<file path="src/rtl/dmem_lsu_pkg.sv">
// Shared types for the data-memory load/store unit: access sizes, FSM states,
// the captured request and the alignment check.
package dmem_lsu_pkg;

    typedef enum logic [1:0] {
        SZ_B = 2'd0,
        SZ_H = 2'd1,
        SZ_W = 2'd2,
        SZ_X = 2'd3
    } size_e;

    typedef enum logic [2:0] {
        ST_IDLE   = 3'd0,
        ST_LOAD   = 3'd1,
        ST_STORE  = 3'd2,
        ST_RMW_RD = 3'd3,
        ST_RMW_WR = 3'd4,
        ST_RESP   = 3'd5
    } state_e;

    // Only the fields still needed after accept; the word index lives in mem_addr.
    typedef struct packed {
        size_e       size;
        logic        uns;
        logic [1:0]  off;
        logic [31:0] wdata;
    } req_t;

    function automatic logic is_misaligned(input size_e size, input logic [1:0] off);
        case (size)
            SZ_H:    return off[0];
            SZ_W:    return off != 2'b00;
            default: return 1'b0;
        endcase
    endfunction

endpackage

</file>
<file path="src/rtl/dmem_lsu_if.sv">
// Request/response and memory-side signals of the load/store unit.
// slave is the LSU view; master is the pipeline/memory-environment view.
interface dmem_lsu_if #(
    parameter int AW = 32
);
    logic          req_valid;
    logic          req_ready;
    logic          req_we;
    logic [1:0]    req_size;
    logic          req_unsigned;
    logic [AW-1:0] req_addr;
    logic [31:0]   req_wdata;

    logic          rsp_valid;
    logic [31:0]   rsp_rdata;
    logic          rsp_err;

    logic          mem_we;
    logic [AW-1:0] mem_addr;
    logic [31:0]   mem_wdata;
    logic [31:0]   mem_rdata;

    modport slave (
        input  req_valid, req_we, req_size, req_unsigned, req_addr, req_wdata, mem_rdata,
        output req_ready, rsp_valid, rsp_rdata, rsp_err, mem_we, mem_addr, mem_wdata
    );

    modport master (
        output req_valid, req_we, req_size, req_unsigned, req_addr, req_wdata, mem_rdata,
        input  req_ready, rsp_valid, rsp_rdata, rsp_err, mem_we, mem_addr, mem_wdata
    );
endinterface

</file>
<file path="src/rtl/dmem_lsu_align.sv">
// Combinational lane logic: load extract/extend and sub-word store merge.
// Kept standalone so forwarding paths can reuse the same lane rules.
module dmem_lsu_align
    import dmem_lsu_pkg::*;
(
    input  logic [31:0] ld_word,
    input  logic [1:0]  ld_off,
    input  size_e       ld_size,
    input  logic        ld_unsigned,
    output logic [31:0] ld_data,
    input  logic [31:0] st_old,
    input  logic [31:0] st_wdata,
    input  logic [1:0]  st_off,
    input  size_e       st_size,
    output logic [31:0] st_word
);
    logic [4:0]  ld_bsh, ld_hsh, st_bsh, st_hsh;
    logic [7:0]  ld_b;
    logic [15:0] ld_h;

    assign ld_bsh = {ld_off, 3'b000};
    assign ld_hsh = {ld_off[1], 4'b0000};
    assign st_bsh = {st_off, 3'b000};
    assign st_hsh = {st_off[1], 4'b0000};
    assign ld_b   = ld_word[ld_bsh +: 8];
    assign ld_h   = ld_word[ld_hsh +: 16];

    always_comb begin
        ld_data = ld_word;
        case (ld_size)
            SZ_B:    ld_data = {{24{ld_b[7] & ~ld_unsigned}}, ld_b};
            SZ_H:    ld_data = {{16{ld_h[15] & ~ld_unsigned}}, ld_h};
            default: ld_data = ld_word;
        endcase
    end

    always_comb begin
        st_word = st_old;
        case (st_size)
            SZ_B:    st_word[st_bsh +: 8]  = st_wdata[7:0];
            SZ_H:    st_word[st_hsh +: 16] = st_wdata[15:0];
            default: st_word = st_wdata;
        endcase
    end
endmodule

</file>
<file path="src/rtl/dmem_lsu.sv">
// Load/store initiator for the single-port word-indexed data memory.
// Sub-word stores go through a read-modify-write since memory has only a word write enable.
module dmem_lsu
    import dmem_lsu_pkg::*;
#(
    parameter int DEPTH_WORDS = 1024,
    parameter int AW          = 32
) (
    input logic        clk,
    input logic        rst,
    dmem_lsu_if.slave  bus
);
    state_e        state;
    req_t          req_q;
    size_e         req_size;
    logic [AW-1:0] idx;
    logic          req_err;
    logic          rsp_valid_q, rsp_err_q, mem_we_q;
    logic [31:0]   rsp_rdata_q, mem_wdata_q, ld_data, st_word;
    logic [AW-1:0] mem_addr_q;

    assign req_size = size_e'(bus.req_size);
    assign idx      = {2'b00, bus.req_addr[AW-1:2]};
    assign req_err  = (req_size == SZ_X) || is_misaligned(req_size, bus.req_addr[1:0]) ||
                      (idx >= AW'(DEPTH_WORDS));

    dmem_lsu_align u_align (
        .ld_word     (bus.mem_rdata),
        .ld_off      (req_q.off),
        .ld_size     (req_q.size),
        .ld_unsigned (req_q.uns),
        .ld_data     (ld_data),
        .st_old      (bus.mem_rdata),
        .st_wdata    (req_q.wdata),
        .st_off      (req_q.off),
        .st_size     (req_q.size),
        .st_word     (st_word)
    );

    always_ff @(posedge clk) begin
        if (rst) begin
            state       <= ST_IDLE;
            req_q       <= '0;
            rsp_valid_q <= 1'b0;
            rsp_rdata_q <= '0;
            rsp_err_q   <= 1'b0;
            mem_we_q    <= 1'b0;
            mem_addr_q  <= '0;
            mem_wdata_q <= '0;
        end else begin
            rsp_valid_q <= 1'b0;
            mem_we_q    <= 1'b0;
            mem_addr_q  <= '0;
            mem_wdata_q <= '0;
            case (state)
                ST_IDLE: if (bus.req_valid) begin
                    req_q     <= '{size: req_size, uns: bus.req_unsigned,
                                   off: bus.req_addr[1:0], wdata: bus.req_wdata};
                    rsp_err_q <= 1'b0;
                    if (req_err) begin
                        state       <= ST_RESP;
                        rsp_valid_q <= 1'b1;
                        rsp_err_q   <= 1'b1;
                        rsp_rdata_q <= '0;
                    end else if (!bus.req_we) begin
                        state      <= ST_LOAD;
                        mem_addr_q <= idx;
                    end else if (req_size == SZ_W) begin
                        state       <= ST_STORE;
                        mem_addr_q  <= idx;
                        mem_we_q    <= 1'b1;
                        mem_wdata_q <= bus.req_wdata;
                    end else begin
                        state      <= ST_RMW_RD;
                        mem_addr_q <= idx;
                    end
                end
                ST_LOAD: begin
                    state       <= ST_RESP;
                    rsp_valid_q <= 1'b1;
                    rsp_rdata_q <= ld_data;
                end
                // The merged word is registered at the read edge, so the write
                // cycle drives memory straight from flops.
                ST_RMW_RD: begin
                    state       <= ST_RMW_WR;
                    mem_addr_q  <= mem_addr_q;
                    mem_we_q    <= 1'b1;
                    mem_wdata_q <= st_word;
                end
                ST_STORE, ST_RMW_WR: begin
                    state       <= ST_RESP;
                    rsp_valid_q <= 1'b1;
                    rsp_rdata_q <= '0;
                end
                default: state <= ST_IDLE;
            endcase
        end
    end

    assign bus.req_ready = (state == ST_IDLE);
    assign bus.rsp_valid = rsp_valid_q;
    assign bus.rsp_rdata = rsp_rdata_q;
    assign bus.rsp_err   = rsp_err_q;
    // Gate with reset so a write in flight never lands on the reset edge.
    assign bus.mem_we    = mem_we_q & ~rst;
    assign bus.mem_addr  = mem_addr_q;
    assign bus.mem_wdata = mem_wdata_q;
endmodule

</file>
<file path="src/flat_wrapper.sv">
// flat-port wrapper written by rule: the top's interface ports become plain ports
module dmem_lsu_flat import dmem_lsu_pkg::*;
#(
    parameter int DEPTH_WORDS = 1024,
    parameter int AW          = 32
)
  (clk, rst, bus_req_valid, bus_req_we, bus_req_size, bus_req_unsigned, bus_req_addr, bus_req_wdata, bus_mem_rdata, bus_req_ready, bus_rsp_valid, bus_rsp_rdata, bus_rsp_err, bus_mem_we, bus_mem_addr, bus_mem_wdata);
  dmem_lsu_if #(.AW(AW)) bus_i ();
  input logic clk;
  input logic rst;
  input wire logic [$bits(bus_i.req_valid)-1:0] bus_req_valid;
  input wire logic [$bits(bus_i.req_we)-1:0] bus_req_we;
  input wire logic [$bits(bus_i.req_size)-1:0] bus_req_size;
  input wire logic [$bits(bus_i.req_unsigned)-1:0] bus_req_unsigned;
  input wire logic [$bits(bus_i.req_addr)-1:0] bus_req_addr;
  input wire logic [$bits(bus_i.req_wdata)-1:0] bus_req_wdata;
  input wire logic [$bits(bus_i.mem_rdata)-1:0] bus_mem_rdata;
  output wire logic [$bits(bus_i.req_ready)-1:0] bus_req_ready;
  output wire logic [$bits(bus_i.rsp_valid)-1:0] bus_rsp_valid;
  output wire logic [$bits(bus_i.rsp_rdata)-1:0] bus_rsp_rdata;
  output wire logic [$bits(bus_i.rsp_err)-1:0] bus_rsp_err;
  output wire logic [$bits(bus_i.mem_we)-1:0] bus_mem_we;
  output wire logic [$bits(bus_i.mem_addr)-1:0] bus_mem_addr;
  output wire logic [$bits(bus_i.mem_wdata)-1:0] bus_mem_wdata;
  assign bus_i.req_valid = bus_req_valid;
  assign bus_i.req_we = bus_req_we;
  assign bus_i.req_size = bus_req_size;
  assign bus_i.req_unsigned = bus_req_unsigned;
  assign bus_i.req_addr = bus_req_addr;
  assign bus_i.req_wdata = bus_req_wdata;
  assign bus_i.mem_rdata = bus_mem_rdata;
  assign bus_req_ready = bus_i.req_ready;
  assign bus_rsp_valid = bus_i.rsp_valid;
  assign bus_rsp_rdata = bus_i.rsp_rdata;
  assign bus_rsp_err = bus_i.rsp_err;
  assign bus_mem_we = bus_i.mem_we;
  assign bus_mem_addr = bus_i.mem_addr;
  assign bus_mem_wdata = bus_i.mem_wdata;
  dmem_lsu #(.DEPTH_WORDS(DEPTH_WORDS), .AW(AW)) u_core (.clk(clk), .rst(rst), .bus(bus_i));
endmodule
</file>
<file path="config.mk">
export PLATFORM = ihp-sg13g2
export DESIGN_NAME = dmem_lsu_flat
export DESIGN_NICKNAME = d
export VERILOG_FILES = /design/src/rtl/dmem_lsu_pkg.sv /design/src/rtl/dmem_lsu_if.sv /design/src/rtl/dmem_lsu_align.sv /design/src/rtl/dmem_lsu.sv /design/src/flat_wrapper.sv
export SDC_FILE = /design/constraint.sdc
export NUM_CORES = 1
export LEC_CHECK = 0
export BUFFER_PORTS_ARGS = -buffer_cell sg13g2_buf_1
export CAP_MARGIN = 20
export CORE_MARGIN = 20
export CORE_UTILIZATION = 30
export CTS_BUF_LIST = sg13g2_buf_2 sg13g2_buf_4 sg13g2_buf_8
export CTS_CLUSTER_SIZE = 6
export DETAILED_ROUTE_END_ITERATION = 8
export PLACE_DENSITY = 0.57
export REMOVE_ABC_BUFFERS = 1
export SYNTH_ARGS = -nofsm -noshare
export SYNTH_HDL_FRONTEND = slang
export SYNTH_SLANG_ARGS = --single-unit
</file>
<file path="constraint.sdc">
create_clock -name clk -period 1.5 [get_ports clk]
set_clock_uncertainty 0.1 [all_clocks]
set_input_delay 0.075 -clock clk [delete_from_list [all_inputs] [get_ports clk]]
set_output_delay 0.075 -clock clk [all_outputs]
set_load 0.05 [all_outputs]
</file>
==> impl_metrics.env, run 1 <==
export IMPL_cts_root_buffer="buf_8"
export IMPL_hold_start="bus_mem_rdata[16]"
export IMPL_die_area_mm2=0.0617
export IMPL_whs_endpoint="u_core.bus.rsp_rdata[0]"
export IMPL_cap_viol_max_count=0
export IMPL_cts_tree="built"
export IMPL_area_growth_pct=36.6
export IMPL_fin_hold_ws_ps=22.7
export IMPL_fin_util=0.420
export IMPL_max_clock_path_buffers=3
export IMPL_crit_path_end_kind="register"
export IMPL_syn_area_mm2=0.0130
export IMPL_place_area_mm2=0.0156
export IMPL_clkTransAtPathRegs_ps=30
export IMPL_maxSlewHeadroom=0.875
export IMPL_first_pass_iters=5
export IMPL_initial_core_util=0.307
export IMPL_io_pins=203
export IMPL_first_global_vias=7971
export IMPL_portBuffers=180
export IMPL_dr_wl_metal4_um=1250
export IMPL_synth_area_top_cells="dfrbpq_1 44%, a21oi_1 6.3%, nand2_1 6.1%, nand3_1 6.1%, a21o_1 4.7%"
export IMPL_max_stage_delay_ps=260
export IMPL_htreeDepth=5
export IMPL_vias_per_cell=5.66
export IMPL_tapCellCount=0
export IMPL_gr_total_overflow=0
export IMPL_hold_class="in2reg"
export IMPL_routedLengthmetal2_um=20000
export IMPL_rsz0062_at_grt="no"
export IMPL_critPathBufInv=4
export IMPL_ys_warn_count=1
export IMPL_dp_slack_ps=48.6
export IMPL_reg2reg_to="u_core.bus.rsp_rdata[5]"
export IMPL_place_gp_congestion=0.569
export IMPL_wl_per_cell_um=28.1
export IMPL_grt_pass1_wl_um=57300
export IMPL_path_max_fanout=8
export IMPL_total_power_mw=9.10
export IMPL_r2r_start="u_core.req_q[33]"
export IMPL_core_area_mm2=0.0424
export IMPL_max_freq_mhz=709
export IMPL_hold_violations=0
export IMPL_postRouteAntennaNets=0
export IMPL_top_layer_used="Metal4"
export IMPL_avgSynthCellArea_um2=14.4
export IMPL_whs_path_depth=5
export IMPL_layout_drive_gt1_share=0.0669
export IMPL_finalCritPeriodShare=0.940
export IMPL_ff2ff_setup_slack_ps=90
export IMPL_seq_area_frac_synth=0.440
export IMPL_die_width_um=248
export IMPL_synth_top_cell_area_share=0.440
export IMPL_routed_wl_um=38600
export IMPL_rows=54
export IMPL_fin_crit_ps=1410
export IMPL_stdcell_count=1375
export IMPL_ys_flop_type="dfrbpq_1"
export IMPL_worstPathRequired_ps=1580
export IMPL_dp_cells=1260
export IMPL_grt_usage=0.0827
export IMPL_yosys_cell_count_top_type="dfrbpq_1"
export IMPL_n_antenna_cell=0
export IMPL_fin_setup_tns_ps=0
export IMPL_ys_top_cells_by_count="117 x dfrbpq_1, 109 x nand2_1, 91 x a21oi_1, 87 x nand3_1, 83 x buf_1"
export IMPL_drc=0
export IMPL_die_y_um=248
export IMPL_fin_ws_ps=89.8
export IMPL_ys_ff_latch=117
export IMPL_design_area_mm2=0.0178
export IMPL_final_nets=1469
export IMPL_maxSlewViolCount=0
export IMPL_wl_metal3_um=17300
export IMPL_drt_iter0_markers=395
export IMPL_ff2ff_path_depth=8
export IMPL_synth_distinct_cells=34
export IMPL_violations="max-fanout violations"
export IMPL_drv_fanout=1
export IMPL_critPathKind="reg2reg"
export IMPL_clk_latency_ps=310
export IMPL_status="complete, but fails checks"
export IMPL_synthCells=907
export IMPL_slowest_stage="dfrbpq_1"
export IMPL_arrival_ps=1490
export IMPL_place_hpwl_um=31100
export IMPL_antenna_found_initial=0
export IMPL_crit_path_start_kind="register"
export IMPL_p_leak_nw=1620
export IMPL_cts_inserted_buffers=49
export IMPL_cts_sinks=117
export IMPL_worstPathCellList="buf_1 > inv_1 > buf_1 > buf_1 > nor3_1 > a21oi_1 > nor2_1 > o21ai_1"
export IMPL_tightestPinTransition_ps=313
export IMPL_grt_max_degree=17
export IMPL_cpLargestDelayFamily="buffers and inverters"
export IMPL_num_vias=7787
export IMPL_powerDensity_mw_per_mm2=512
export IMPL_peakVddDrop_mv=11.2
export IMPL_setup_viol=0
export IMPL_crit_path_frequent_cell="buf_1"
export IMPL_yosysTopAreaCell="dfrbpq_1"
[worst reg2reg max path, delay by kind of cell, from the launching register on]
family	cells	stage delay (ps)
and+or+nand+nor	2	190
AOI/OAI and AO/OA	2	130
DFF	1	260
buffers and inverters	4	620
[metal layers]
| layer | up-vias | track usage |
|---|---|---|
| Metal3 | 181 | 0.129 |
| Metal5 | - | 0 |
| Metal4 | 0 | 0.000283 |
| Metal2 | 3577 | 0.210 |
| Metal1 | 4029 | - |
[layout by cell type, fill, tap and decap left out, drive strengths merged, types with 45 or more instances in the layout]
| master | Yosys | routed |
|---|---|---|
| buf | 109 | 374 |
| nand3 | 87 | 87 |
| nor2b | 45 | 45 |
| a22oi | 45 | 45 |
| a21o | 48 | 48 |
| dfrbpq | 117 | 117 |
| dlygate4sd3 | 0 | 55 |
| a21oi | 92 | 92 |
| nand2 | 110 | 110 |
| tiehi | 1 | 117 |
| o21ai | 58 | 58 |
[cell type report]
type / instances / area (um^2)
Inverter: 18 / 105
Tie cell: 139 / 1010
Clock buffer: 49 / 1160
Multi-Input combinational cell: 661 / 6280
Sequential cell: 117 / 5730
Timing Repair Buffer: 380 / 3450
Fill cell: 2718 / 24600
Clock inverter: 11 / 59.9
[power breakdown]
group | switching [mW] | internal, mW
registers | 0.0600 | 4.38
logic | 0.689 | 0.385
clock network | 1.18 | 2.41
total | 1.93 | 7.17
[cells by family after synthesis]
logic type,Yosys count,share of synthesized area
multiplexers,1,0.00292
AND/OR/NAND/NOR,410,0.282
flip-flops,117,0.440
AO/OA/AOI/OAI,250,0.197
other,2,0.00111
buffers and inverters,127,0.0774
[what timing repair did]
action,CTS,global route
hold endpoints to repair,87,0
setup endpoints to repair,1,11
resized for setup,4,8
hold buffers,55,0
setup buffers,0,0
[how the worst max path moves through the flow]
stage                                start                       end  slack (ps)  depth (start not counted)
after floorplan            u_core.state[2]   u_core.bus.mem_wdata[0]        -630                          6
after global placement    bus_req_addr[27]           u_core.state[0]         100                          8
after detailed placement  u_core.req_q[32]  u_core.bus.mem_wdata[28]          50                          8
after CTS                  u_core.state[0]             bus_req_ready          20                          6
after global routing      u_core.req_q[33]  u_core.bus.mem_wdata[28]           3                          8
final                     u_core.req_q[33]   u_core.bus.rsp_rdata[5]          90                          8
[flip-flops by register name, summed over array words and instances (netlist names)]
signal                count
u_core.req_q             37
u_core.mem_we_q           1
u_core.bus.mem_wdata     32
u_core.bus.rsp_err        1
u_core.bus.rsp_valid      1
u_core.bus.rsp_rdata     32
u_core.bus.mem_addr      10
u_core.state              3
Note: power is estimated with default switching activity, not from simulation.
==> run 2, diff against run 1 <==
- CORE_UTILIZATION: 30 -> 55
- PLACE_DENSITY: 0.57 -> 0.9
- clock period: 1.5 -> 1.3 ns (I/O delays scaled with it)
==> run 2 against run 1 <==
Compared with the run above:
- the flow finishes with violations (max-fanout violations, negative setup slack)
- maximum frequency decreased by 1.6%
- register-to-register slack lost 220 ps
- sequential share of layout area decreased by 1.7 points
- combinational power up 39%
- first-iteration DRC count rose to 3.0 times the previous value
- hold slack got worse by 13 ps
- non-clock buffer count rose by 37
- count of clock-buffer cells in the layout stayed put
- setup slack got worse by 220 ps
- routed wire length is 23% higher
- highest routed layer is now Metal5
==> impl_metrics.env, run 2 (synthesis gave the netlist of run 1 again) <==
export IMPL_ff2ff_setup_slack_ps=-130
export IMPL_wl_per_cell_um=33.5
export IMPL_finalCritPeriodShare=1.10
export IMPL_n_antenna_cell=0
export IMPL_stdcell_count=1412
export IMPL_worstPathRequired_ps=1390
export IMPL_p_leak_nw=452
export IMPL_htreeDepth=5
export IMPL_grt_pass1_wl_um=61800
export IMPL_powerDensity_mw_per_mm2=576
export IMPL_num_vias=9576
export IMPL_clk_latency_ps=310
export IMPL_hold_class="in2reg"
export IMPL_violations="max-fanout violations, negative setup slack"
export IMPL_reg2reg_to="u_core.bus.mem_wdata[27]"
export IMPL_fin_util=0.810
export IMPL_p_comb_frac=0.137
export IMPL_ff2ff_path_depth=9
export IMPL_grt_max_degree=17
export IMPL_postRouteAntennaNets=0
export IMPL_fin_setup_tns_ps=-732
export IMPL_routedLengthmetal2_um=20300
export IMPL_die_y_um=194
export IMPL_io_pins=203
export IMPL_top_register="u_core.req_q"
export IMPL_status="complete, but fails checks"
export IMPL_internal_power_mw=8.38
export IMPL_whs_endpoint="u_core.bus.rsp_valid"
export IMPL_p_sw_mw=2.45
export IMPL_critPathKind="reg2reg"
export IMPL_tapCellCount=0
export IMPL_whs_path_depth=3
export IMPL_multi_input_area_mm2=0.00639
export IMPL_maxSlewViolCount=0
export IMPL_die_width_um=194
export IMPL_fin_ws_ps=-134
export IMPL_layout_drive_gt1_share=0.121
export IMPL_drt_iter0_markers=1166
export IMPL_max_freq_mhz=697
export IMPL_cap_viol_max_count=0
export IMPL_total_power_mw=10.8
export IMPL_place_area_mm2=0.0161
export IMPL_peakVddDrop_mv=6.53
export IMPL_cts_inserted_buffers=49
export IMPL_hold_start="bus_req_valid"
export IMPL_final_cell_mix="269 x buf_1, 117 x tiehi, 114 x dfrbpq_1"
export IMPL_area_growth_pct=44.4
export IMPL_drv_fanout=1
export IMPL_gr_total_overflow=0
export IMPL_crit_path_start_kind="register"
export IMPL_antenna_found_initial=0
export IMPL_drc=0
export IMPL_cts_root_buffer="buf_8"
export IMPL_fin_hold_ws_ps=9.98
export IMPL_final_fill_count=794
export IMPL_first_global_vias=8534
export IMPL_grt_usage=0.147
export IMPL_core_area_mm2=0.0232
export IMPL_path_max_fanout=8
export IMPL_cts_tree="built"
export IMPL_dp_cells=1277
export IMPL_hold_violations=0
export IMPL_dp_slack_ps=-213
export IMPL_maxSlewHeadroom=0.896
export IMPL_max_clock_path_buffers=3
export IMPL_largest_reg_flops=37
export IMPL_portBuffers=180
export IMPL_arrival_ps=1520
export IMPL_swShare=0.226
export IMPL_clkPwrFrac=0.389
export IMPL_tightestPinTransition_ps=261
export IMPL_vias_per_cell=6.78
export IMPL_first_pass_iters=5
export IMPL_design_area_mm2=0.0188
export IMPL_wl_metal3_um=17800
export IMPL_die_area_mm2=0.0376
export IMPL_cts_sinks=117
export IMPL_seq_power_share=0.474
export IMPL_setup_viol=29
export IMPL_initial_core_util=0.561
export IMPL_r2r_start="u_core.req_q[33]"
export IMPL_final_common_cell="buf_1"
export IMPL_place_hpwl_um=28000
export IMPL_rows=40
export IMPL_place_gp_congestion=0.615
export IMPL_dr_wl_metal4_um=8840
export IMPL_final_nets=1506
export IMPL_fin_crit_ps=1430
export IMPL_clkTransAtPathRegs_ps=20
export IMPL_rsz0062_at_grt="yes"
export IMPL_crit_path_end_kind="register"
export IMPL_routed_wl_um=47300
export IMPL_ff_latch_area_mm2=0.00574
==> run 2: cell types whose count changed in the layout (fill, tap and decap cells not counted), sizes merged <==
cell | before | now
buf | 374 | 407
dlygate4sd3 | 55 | 59
==> run 2: area by class of cell <==
type                    instances  share of cell area
clock buffers                  49              0.0614
inverters                      18             0.00588
clock inverters                11             0.00318
multi-input cells             661               0.340
repair buffers                417               0.231
flip-flops and latches        117               0.305
tie cells                     139              0.0536
==> run 2: routing by layer <==
layer   global-route usage  share of wire  vias to the layer above
Metal5                   0         0.0070                        -
Metal4              0.0389           0.19                       53
Metal3               0.199           0.38                     1123
Metal2               0.376           0.43                     4278
Metal1                   -              -                     4122
==> run 2: how the worst max path moves through the flow <==
stage	cells after the start	slack, ps	to	start
2_1_floorplan	6	-830	u_core.bus.mem_wdata[0]	u_core.state[2]
5_1_grt	8	-180	u_core.bus.mem_wdata[27]	u_core.req_q[35]
4_1_cts	7	0.02	u_core.req_q[6]	u_core.state[0]
3_5_place_dp	7	-210	u_core.bus.mem_wdata[11]	u_core.req_q[33]
3_3_place_gp	8	-20	u_core.bus.mem_wdata[26]	bus_req_addr[23]
6_report	9	-130	u_core.bus.mem_wdata[27]	u_core.req_q[33]
==> run 2: worst max-delay path, cell delays in order (launching register included) <==
cell and delay (ps):
dfrbpq_2 200, buf_8 90, buf_16 80, buf_16 70, buf_2 130, nand3_1 190
o21ai_1 130, o21ai_1 120, a21oi_1 120, a21o_1 90
==> run 2: power groups by stage <==
stage          combinational (mW)  clock, mW  sequential, mW
2_1_floorplan               0.510          0            5.28
3_3_place_gp                 1.12          0            5.15
3_5_place_dp                 1.15          0            5.16
4_1_cts                      1.29       4.12            5.12
5_1_grt                      1.57       4.36            5.14
6_report                     1.49       4.22            5.13
==> run 2: what timing repair did <==
action | CTS | global route
setup buffers | 2 | 15
gates resized for setup | 17 | 58
hold buffers | 59 | 0
endpoints found under the setup margin | 64 | 81
pin swaps | 2 | 50
endpoints found under the hold margin | 87 | 0
==> run 3, diff against run 2 <==
- clock period: 1.3 -> 1.6 ns (I/O delays scaled with it)
==> run 3 against run 2 <==
Compared with the run above:
- the flow finishes with violations (max-fanout violations)
- count of clock-buffer cells in the layout unchanged
- sequential power decreased by 19%
- final area decreased by 6.2%
- critical path type is now reg2out
- highest routed layer unchanged
- routed wire length decreased by 18%
- flip-flop and latch count unchanged
- critical path depth decreased by 2
- hold slack improved by 25 ps
- largest power group unchanged
- combinational power decreased by 32%
- clock power decreased by 20%
==> impl_metrics.env, run 3 (synthesis gave the netlist of run 1 again) <==
export IMPL_p_leak_nw=469
export IMPL_io_pins=203
export IMPL_final_cell_mix="288 x buf_1, 117 x dfrbpq_1, 117 x tiehi"
export IMPL_initial_core_util=0.561
export IMPL_status="complete, but fails checks"
export IMPL_crit_path_end_kind="output port"
export IMPL_first_global_vias=8258
export IMPL_place_gp_congestion=0.616
export IMPL_design_area_mm2=0.0177
export IMPL_cpLargestDelayFamily="buffers and inverters"
export IMPL_hold_class="in2reg"
export IMPL_hold_violations=0
export IMPL_die_y_um=194
export IMPL_tightestPinTransition_ps=453
export IMPL_path_max_fanout=8
export IMPL_critPathKind="reg2out"
export IMPL_r2r_start="u_core.state[2]"
export IMPL_rsz0062_at_grt="no"
export IMPL_area_growth_pct=35.5
export IMPL_powerDensity_mw_per_mm2=484
export IMPL_num_vias=8517
export IMPL_drv_fanout=1
export IMPL_cap_viol_max_count=0
export IMPL_fin_ws_ps=89.2
export IMPL_critPathBufInv=6
export IMPL_worstPathRequired_ps=1420
export IMPL_htreeDepth=5
export IMPL_maxSlewHeadroom=0.819
export IMPL_tapCellCount=0
export IMPL_first_pass_iters=5
export IMPL_antenna_found_initial=0
export IMPL_die_area_mm2=0.0376
export IMPL_die_width_um=194
export IMPL_final_common_cell="buf_1"
export IMPL_slowest_stage="dfrbpq_1"
export IMPL_fin_util=0.760
export IMPL_total_power_mw=8.54
export IMPL_worstPathCellList="or3_1 > inv_4 > buf_2 > buf_8 > buf_4 > buf_4 > buf_4"
export IMPL_clkTransAtPathRegs_ps=20
export IMPL_largest_reg_flops=37
export IMPL_ff2ff_setup_slack_ps=100
export IMPL_max_freq_mhz=662
export IMPL_routed_wl_um=38700
export IMPL_grt_max_degree=17
export IMPL_grt_usage=0.137
export IMPL_peakVddDrop_mv=6.90
export IMPL_top_register="u_core.req_q"
export IMPL_postRouteAntennaNets=0
export IMPL_cts_tree="built"
export IMPL_fin_hold_ws_ps=34.9
export IMPL_core_area_mm2=0.0232
export IMPL_wl_per_cell_um=28.5
export IMPL_clk_latency_ps=310
export IMPL_gr_total_overflow=0
export IMPL_violations="max-fanout violations"
export IMPL_finalCritPeriodShare=0.944
export IMPL_ff2ff_path_depth=8
export IMPL_drt_iter0_markers=827
export IMPL_grt_pass1_wl_um=58000
export IMPL_n_antenna_cell=0
export IMPL_crit_path_start_kind="register"
export IMPL_max_stage_delay_ps=210
export IMPL_whs_path_depth=3
export IMPL_place_area_mm2=0.0155
export IMPL_arrival_ps=1330
export IMPL_setup_viol=0
export IMPL_layout_drive_gt1_share=0.0552
export IMPL_maxSlewViolCount=0
export IMPL_whs_endpoint="u_core.state[2]"
export IMPL_hold_start="bus_req_valid"
export IMPL_stdcell_count=1359
export IMPL_drc=0
export IMPL_cts_root_buffer="buf_8"
export IMPL_cts_sinks=117
export IMPL_dp_cells=1242
export IMPL_crit_path_frequent_cell="buf_4"
export IMPL_max_clock_path_buffers=3
export IMPL_place_hpwl_um=27900
export IMPL_reg2reg_to="u_core.bus.mem_wdata[26]"
export IMPL_cts_inserted_buffers=49
export IMPL_dp_slack_ps=163
export IMPL_portBuffers=180
export IMPL_final_nets=1453
export IMPL_fin_crit_ps=1510
export IMPL_vias_per_cell=6.27
export IMPL_fin_setup_tns_ps=0
export IMPL_rows=40
==> run 3: power by group <==
| part | total (mW) | switching, mW | internal [mW] |
|---|---|---|---|
| sequential | 4.17 | 0.0581 | 4.11 |
| combinational | 1.02 | 0.664 | 0.351 |
| clock | 3.36 | 1.11 | 2.26 |
==> run 3: how the worst max path moves through the flow <==
| stage | startpoint | endpoint | slack (ps) | cells after the start |
|---|---|---|---|---|
| after CTS | u_core.state[2] | bus_req_ready | 20 | 7 |
| final | u_core.state[2] | bus_req_ready | 90 | 7 |
| after global placement | bus_req_addr[15] | u_core.bus.rsp_valid | 200 | 8 |
| after global routing | u_core.state[2] | bus_req_ready | 20 | 7 |
| after detailed placement | bus_req_addr[27] | u_core.bus.rsp_valid | 160 | 8 |
| after floorplan | u_core.state[2] | u_core.bus.mem_wdata[0] | -530 | 6 |
==> run 3: layout make-up <==
cell class	count	area, um^2
Clock buffer	49	1160
Clock inverter	11	59.9
Fill cell	1005	5570
Inverter	18	105
Multi-Input combinational cell	661	6270
Sequential cell	117	5730
Tie cell	139	1010
Timing Repair Buffer	364	3320
==> run 3: worst register-to-register path, stage delays in order (launching register included) <==
cell      delay, ps
dfrbpq_1        210
or3_1           200
inv_4            50
nand2_2          70
nor2_2           90
buf_1           160
buf_1           200
nand4_1         200
o21ai_1          80
==> run 3: timing repair <==
item | CTS | global route
gates cloned | 0 | 0
hold buffers | 55 | 2
gates resized for setup | 4 | 3
setup buffers | 0 | 0
endpoints found under the hold margin | 87 | 2
endpoints found under the setup margin | 1 | 1
==> run 3: layer usage <==
metal	up-vias	global-route usage	wire, um
Metal5	-	0	41
Metal4	8	0.0267	4380
Metal3	591	0.189	15500
Metal2	3910	0.355	18800
Metal1	4008	-	-
